File: src/rtl/pix2vidstream.sv
// Pixel-to-memory-word packer: colour-reduces 24-bit pixels to a mode-dependent
// code, packs codes into BUS_DATA_WIDTH words and flushes early on end of line.
module pix2vidstream #(
  parameter int BUS_DATA_WIDTH = 32,
  parameter bit OPT_MSB_FIRST  = 1'b1
) (
  input  logic                      i_clk,
  input  logic                      i_reset,
  input  logic                      S_AXIS_TVALID,
  output logic                      S_AXIS_TREADY,
  input  logic [23:0]               S_AXIS_TDATA,
  input  logic                      S_AXIS_TLAST,
  input  logic                      S_AXIS_TUSER,
  output logic                      M_AXIS_TVALID,
  input  logic                      M_AXIS_TREADY,
  output logic [BUS_DATA_WIDTH-1:0] M_AXIS_TDATA,
  output logic                      M_AXIS_TLAST,
  output logic                      M_AXIS_TUSER,
  input  logic [2:0]                i_mode
);

  localparam int BW = BUS_DATA_WIDTH;
  localparam int CW = $clog2(BW) + 1;
  localparam int NB = BW / 8;

  typedef struct packed {
    logic [31:0] code;
    logic [2:0]  lb;    // log2 of code width
    logic        last;
    logic        user;
  } conv_t;

  function automatic logic [31:0] to_code(input logic [2:0] m, input logic [23:0] p);
    case (m)
      3'd0:    to_code = {31'd0, p[15]};
      3'd1:    to_code = {30'd0, p[15:14]};
      3'd2:    to_code = {28'd0, p[15:12]};
      3'd3:    to_code = {28'd0, p[3:0]};
      3'd4:    to_code = {24'd0, p[7:0]};
      3'd5:    to_code = {24'd0, p[23:21], p[15:13], p[7:6]};
      3'd6:    to_code = {16'd0, p[23:19], p[15:10], p[7:3]};
      default: to_code = {8'd0, p};
    endcase
  endfunction

  function automatic logic [2:0] log2_bits(input logic [2:0] m);
    case (m)
      3'd0:       log2_bits = 3'd0;
      3'd1:       log2_bits = 3'd1;
      3'd2, 3'd3: log2_bits = 3'd2;
      3'd4, 3'd5: log2_bits = 3'd3;
      3'd6:       log2_bits = 3'd4;
      default:    log2_bits = 3'd5;
    endcase
  endfunction

  logic [1:0]    vld_pipe;  // [0] conversion stage, [1] output register
  conv_t         conv_q;
  logic          line_start;
  logic [2:0]    line_mode, eff_mode;
  logic [BW-1:0] w_q, w_next, w_rev, w_out, code_ext;
  logic [CW-1:0] cnt, ppw_m1, shamt;
  logic          u_q, completes, pack_acc, conv_adv;

  // Mode is only sampled on the first pixel of a line and held until TLAST.
  assign eff_mode = line_start ? i_mode : line_mode;

  always_comb begin
    ppw_m1   = CW'(BW >> conv_q.lb) - CW'(1);
    shamt    = OPT_MSB_FIRST ? (CW'(BW) - ((cnt + CW'(1)) << conv_q.lb))
                             : (cnt << conv_q.lb);
    code_ext = BW'(conv_q.code);
    w_next   = w_q | (code_ext << shamt);
  end

  assign completes = vld_pipe[0] && ((cnt == ppw_m1) || conv_q.last);
  assign pack_acc  = vld_pipe[0] && (!completes || !vld_pipe[1] || M_AXIS_TREADY);
  assign conv_adv  = !vld_pipe[0] || pack_acc;

  assign S_AXIS_TREADY = conv_adv;
  assign M_AXIS_TVALID = vld_pipe[1];

  for (genvar i = 0; i < NB; i++) begin : g_brev
    assign w_rev[i*8 +: 8] = w_next[BW-8-i*8 +: 8];
  end
  assign w_out = OPT_MSB_FIRST ? w_rev : w_next;

  always_ff @(posedge i_clk or posedge i_reset) begin
    if (i_reset) begin
      vld_pipe     <= '0;
      conv_q       <= '0;
      line_start   <= 1'b1;
      line_mode    <= '0;
      w_q          <= '0;
      cnt          <= '0;
      u_q          <= 1'b0;
      M_AXIS_TDATA <= '0;
      M_AXIS_TLAST <= 1'b0;
      M_AXIS_TUSER <= 1'b0;
    end else begin
      if (conv_adv) begin
        vld_pipe[0] <= S_AXIS_TVALID;
        if (S_AXIS_TVALID) begin
          conv_q.code <= to_code(eff_mode, S_AXIS_TDATA);
          conv_q.lb   <= log2_bits(eff_mode);
          conv_q.last <= S_AXIS_TLAST;
          conv_q.user <= S_AXIS_TUSER;
          line_mode   <= eff_mode;
          line_start  <= S_AXIS_TLAST;
        end
      end
      if (vld_pipe[1] && M_AXIS_TREADY)
        vld_pipe[1] <= 1'b0;
      if (pack_acc) begin
        if (completes) begin
          vld_pipe[1]  <= 1'b1;
          M_AXIS_TDATA <= w_out;
          M_AXIS_TLAST <= conv_q.last;
          M_AXIS_TUSER <= u_q | conv_q.user;
          w_q          <= '0;
          cnt          <= '0;
          u_q          <= 1'b0;
        end else begin
          w_q <= w_next;
          cnt <= cnt + CW'(1);
          u_q <= u_q | conv_q.user;
        end
      end
    end
  end

endmodule

File: config.mk
export PLATFORM = asap7
export DESIGN_NAME = pix2vidstream
export DESIGN_NICKNAME = d
export VERILOG_FILES = /design/src/rtl/pix2vidstream.sv
export SDC_FILE = /design/constraint.sdc
export NUM_CORES = 1
export LEC_CHECK = 0
export BUFFER_PORTS_ARGS = -buffer_cell BUFx3_ASAP7_75t_R
export CAP_MARGIN = 20
export CORE_MARGIN = 1
export CORE_UTILIZATION = 63
export CORNER = BC
export CTS_BUF_LIST = BUFx4_ASAP7_75t_R
export CTS_CLUSTER_SIZE = 14
export DETAILED_ROUTE_END_ITERATION = 10
export GPL_TIMING_DRIVEN = 0
export HOLD_SLACK_MARGIN = 3.0
export PLACE_DENSITY_LB_ADDON = 0.3
export SYNTH_ARGS = -nofsm -noshare
export SYNTH_HDL_FRONTEND = slang
export SYNTH_SLANG_ARGS = --single-unit
File: constraint.sdc
# times in ps, capacitances in fF
create_clock -name i_clk -period 960 [get_ports i_clk]
set_input_delay 144 -clock i_clk [delete_from_list [all_inputs] [get_ports i_clk]]
set_output_delay 144 -clock i_clk [all_outputs]
set_load 0.5 [all_outputs]
==> Word-level counts from Yosys, hierarchy flattened <==
Index checks and enable logic that the tools add are counted.
{ "word_totals": {"inputBits": 33, "output_inout_bits": 36, "reg_bits": 116, "ram_bits": 0, "latchBits": 0, "rom_bits": 0, "memories": 0} }
{ "op_classes": {"n_addsub": 3, "n_mux": 9, "div_mod_pow": 0, "n_lt_le_gt_ge": 0, "eq_ne": 7, "n_shift": 3, "bitwise_logic": 2, "n_reduce_logical": 15, "n_mul": 0} }
{ "op_table": {"columns": ["operator", "count"], "rows": [
  ["24-bit case mux with 7 select lines", 1],
  ["32-bit two-way mux", 1],
  ["32-bit OR", 1],
  ["32-bit by 6-bit left shift with 32-bit output", 1],
  ["3-bit case mux with 5 select lines", 1],
  ["3-bit == test (second input constant)", 3],
  ["6-bit by 1-bit adder with 6-bit output (second input constant)", 1],
  ["3-bit by 2-bit == test with 1-bit output (second input constant)", 2],
  ["6-bit == test", 1],
  ["6-bit two-way mux", 1],
  ["6-bit by 3-bit left shift with 6-bit output", 1],
  ["6-bit by 3-bit right shift with 6-bit output (first input constant)", 1],
  ["6-bit by 2-bit subtractor with 6-bit output (second input constant)", 1],
  ["6-bit subtractor (first input constant)", 1],
  ["1-bit logical OR", 4],
  ["1-bit two-way mux", 4],
  ["2-bit AND reduction", 2],
  ["2-bit OR reduction", 2],
  ["3-bit by 1-bit == test with 1-bit output (second input constant)", 1],
  ["1-bit logical AND", 3],
  ["1-bit logical NOT", 3],
  ["3-bit logical NOT", 1],
  ["3-bit two-way mux", 1],
  ["1-bit OR", 1]
]} }

==> Longest topological paths before layout <==
{ "logic_depth": {"ltp_word": 11, "depth_mapped": 12, "ltp_nobuf": 9} }

==> Worst setup path before layout <==
OpenSTA, ideal clock, no wires.
{ "synth_path": {"path_type": "reg2out", "startpoint": "register cnt[2]", "endpoint": "output S_AXIS_TREADY", "t_required_ps": 816.0, "stages_incl_launch_ff": 10, "setup_slack_ps": 604.7, "arrival_time_ps": 211.3, "cell_sequence": "DFFASRHQNx1 > BUFx3 > INVx1 > OA211x2 > AO21x1 > AO21x1 > AO221x1 > BUFx3 > NAND2x2 > BUFx2"} }
{ "synth_via": {"elab_chain_len": 8} }
{ "synth_rtl": {"columns": ["item", "line_no", "text"], "rows": [
  ["start: declaration", "62", "logic [CW-1:0] cnt, ppw_m1, shamt;"],
  ["start signal: assignment", "125", "cnt <= cnt + CW'(1);"],
  ["6-bit == test", "76", "assign completes = vld_pipe[0] && ((cnt == ppw_m1) || conv_q.last);"],
  ["1-bit logical OR", "76", null],
  ["1-bit logical AND", "76", null],
  ["1-bit logical NOT", "77", "assign pack_acc = vld_pipe[0] && (!completes || !vld_pipe[1] || M_AXIS_TREADY);"],
  ["1-bit logical OR (2 in a row)", "77", null],
  ["1-bit logical AND", "77", null],
  ["1-bit logical OR", "78", "assign conv_adv = !vld_pipe[0] || pack_acc;"],
  ["end: declaration", "10", "output logic S_AXIS_TREADY,"]
]} }
No other way between the ends.

==> Final worst setup path <==
Same ends and word-level chain as after synthesis.

==> results.sh <==
export IMPL_outcome="completed"
export IMPL_synthesis_to_finish_area_growth_pct=14.2
export IMPL_ys_flop_type="DFFASRHQNx1_ASAP7_75t_R"
export IMPL_pint_mw=0.693
export IMPL_cp_required_ps=816
export IMPL_power_net_switching_mw=0.584
export IMPL_worstSetupPathType="reg2out"
export IMPL_fillers=968
export IMPL_clockRootBuffer="BUFx4_ASAP7_75t_R"
export IMPL_synth_seq_area_share_pct=36.0
export IMPL_starting_density_of_the_core_pct=64.1
export IMPL_crit_path_end_kind="output port"
export IMPL_setup_violations_final=0
export IMPL_routed_wirelength_mm=2.33
export IMPL_achievable_frequency_mhz=2230
export IMPL_pwr_per_cell_area_nw_per_um2=9840
export IMPL_switching_share_pct=45.8
export IMPL_ios=69
export IMPL_number_of_antenna_diodes=0
export IMPL_cts_repair_resize_count=0
export IMPL_worst_slew_margin_rel_pct=79.0
export IMPL_yosys_warnings=1
export IMPL_grt_pass1_wl_mm=3.78
export IMPL_num_vias=8646
export IMPL_timing_final_crit_period_ps=449
export IMPL_num_clock_sinks=108
export IMPL_final_setup_tns_ps=0
export IMPL_final_max_slew_viol_count=0
export IMPL_async_reset_ff_share_pct=100
export IMPL_clock_tree_from_tritoncts="done"
export IMPL_floorplan_core_area_sq_um=177
export IMPL_worst_setup_slack_for_register_to_register_paths_ps=638
export IMPL_detail_route_antenna_nets=0
export IMPL_final_net_count=1104
export IMPL_synth_cells=882
export IMPL_critical_path_startpoint_type="flop"
export IMPL_gp_routability_congestion=0.591
export IMPL_placement_rows=49
export IMPL_cellLeakagePower_nw=69.6
export IMPL_drt_vias_per_instance=7.37
export IMPL_worstMarginPinSlew_ps=67.1
export IMPL_share_of_total_power_in_sequential_cells_pct=20.3
export IMPL_router_iterations_before_antenna_repair=4
export IMPL_cts_max_path_buffers=2
export IMPL_port_buf_inserts=68
export IMPL_post_route_cells_drive_above_1_share_pct=32.2
export IMPL_detailed_place_hpwl_mm=1.91
export IMPL_timing_hold_violations_final=0
export IMPL_die_h_um=15.4
export IMPL_grt_setup_unrepaired="false"
export IMPL_h_tree_depth=3
export IMPL_worstPathArrival_ps=305
export IMPL_route_detailed_wl_per_inst_um=1.98
export IMPL_irDropWorstVdd_mv=3.37
export IMPL_fin_crit_sh_pct=46.8
export IMPL_route_detailed_drc=0
export IMPL_pin_count_of_the_biggest_net_entering_global_routing=39
export IMPL_critical_path_peak_fanout=10
export IMPL_final_cell_mix="AO21x1_ASAP7_75t_R, DFFASRHQNx1_ASAP7_75t_R, TIEHIx1_ASAP7_75t_R"
export IMPL_power_total_mw=1.28
export IMPL_max_cap_violations=0
export IMPL_clk_pin_slew_ps=25
export IMPL_comb_power_share_pct=73.0
export IMPL_worstSkewPairLatency_ps=52
export IMPL_sequential_cell_area_sq_um=40.9
export IMPL_syn_cell_area_sq_um=114
export IMPL_postCtsSetupBuffers=0
export IMPL_post_cts_hold_buffer_count=0
export IMPL_timing_clock_skew_ps=5.36
export IMPL_yosys_register_bits=108
export IMPL_cts_inserted_buffers=9
export IMPL_clkPwrFrac_pct=6.7
export IMPL_gr_total_overflow=0
export IMPL_post_synth_cell_area_avg_sq_um=0.129
export IMPL_synth_distinct_cells=46
export IMPL_final_common_cell="AO21x1_ASAP7_75t_R"
export IMPL_ys_top_cells_by_area="DFFASRHQNx1_ASAP7_75t_R, AO21x1_ASAP7_75t_R, OA21x2_ASAP7_75t_R"
export IMPL_drt_initial_drc_count=256
export IMPL_floorplan_die_width_um=15.4
export IMPL_grt_use_total_pct=11.9
export IMPL_yosys_area_top_type="DFFASRHQNx1_ASAP7_75t_R"
export IMPL_dieArea_sq_um=238
export IMPL_netlist_area_leader_share_pct=36.0
export IMPL_hold_class="reg2reg"
export IMPL_first_global_vias=7810
export IMPL_multi_input_area_sq_um=62.8
through the flow:
stage	cells	setup WS, ps	util, %	area [sq um]	hold slack [ps]
finish	1173	511	73.2	130	38.2
global placement	1155	470	71.7	127	37.8
CTS	1173	511	73.2	130	38.2
global route	1173	499	73.2	130	39.4
floorplan	989	534	-	118	36.6
detailed placement	1158	570	72.3	128	38.0
worst paths after layout:
path | endpoint | depth (start not counted) | start
setup / recovery | S_AXIS_TREADY | 10 | cnt[2]
hold / removal | M_AXIS_TDATA[28] | 1 | M_AXIS_TDATA[28]
setup reg to reg | code_ext[8] | 12 | conv_q[2]
hold reg to reg | M_AXIS_TDATA[28] | 1 | M_AXIS_TDATA[28]
max in group asynchronous | w_q[1] | 4 | i_reset
min in group asynchronous | cnt[5] | 2 | i_reset
synthesized netlist by cell type (all sizes together), types with 18 or more instances:
| cell | instances |
|---|---|
| AND2 | 67 |
| AND3 | 56 |
| AOI21 | 31 |
| INV | 98 |
| AO21 | 130 |
| OR2 | 19 |
| OR3 | 29 |
| BUF | 66 |
| NOR2 | 27 |
| DFFASRHQN | 108 |
| AND4 | 18 |
| OA21 | 62 |
| NAND2 | 43 |
routing by layer:
| metal | wire, um | part of all wire [%] | global-route usage, % |
|---|---|---|---|
| M6 | 0 | 0 | 0 |
| M7 | 0 | 0 | 0 |
| M5 | 39 | 1.7 | 2.41 |
| M2 | 792 | 34 | 26.9 |
| M3 | 1240 | 53 | 26.1 |
| M4 | 254 | 11 | 2.41 |
cells by family after synthesis:
kind of cell / after synthesis / share of synthesized area (%)
AO/OA/AOI/OAI: 325 / 31.4
other: 1 / 0.0385
XOR/XNOR: 13 / 1.89
buffers and inverters: 164 / 8.67
adder cells (fa/ha/maj): 1 / 0.115
AND/OR/NAND/NOR: 270 / 21.9
flip-flops: 108 / 36.0
layout make-up:
type | instances | area share, %
Sequential cell | 108 | 31.6
Inverter | 98 | 3.33
Tie cell | 108 | 3.64
Multi-Input combinational cell | 609 | 48.4
Tap cell | 98 | 2.20
Buffer | 66 | 4.28
Clock inverter | 5 | 0.494
Clock buffer | 10 | 0.787
Timing Repair Buffer | 71 | 5.33
sequential cells by signal, summed over array words and instances (netlist names):
name          cells
vld_pipe          2
cnt               6
M_AXIS_TUSER      1
w_q              32
M_AXIS_TDATA     32
line_start        1
conv_q            5
u_q               1
code_ext         24
M_AXIS_TLAST      1
line_mode         3
critical path: stages (launching register included):
cell and delay [ps]:
DFFASRHQNx1_ASAP7_75t_R 52, BUFx3_ASAP7_75t_R 24, INVx1_ASAP7_75t_R 14, OA211x2_ASAP7_75t_R 28
AO21x1_ASAP7_75t_R 15, AO21x1_ASAP7_75t_R 16, AO221x1_ASAP7_75t_R 20, BUFx3_ASAP7_75t_R 21
NAND2x2_ASAP7_75t_R 18, BUFx2_ASAP7_75t_R 26, BUFx3_ASAP7_75t_R 16
power groups by stage:
stage / combinational, mW / sequential (mW) / clock [mW]
after floorplan: 0.787 / 0.261 / 0
after global placement: 0.915 / 0.264 / 0
after detailed placement: 0.923 / 0.264 / 0
after CTS: 0.924 / 0.259 / 0.0865
after global routing: 0.963 / 0.263 / 0.0903
final: 0.932 / 0.259 / 0.0858
Note: power is estimated with default switching activity, not from simulation.
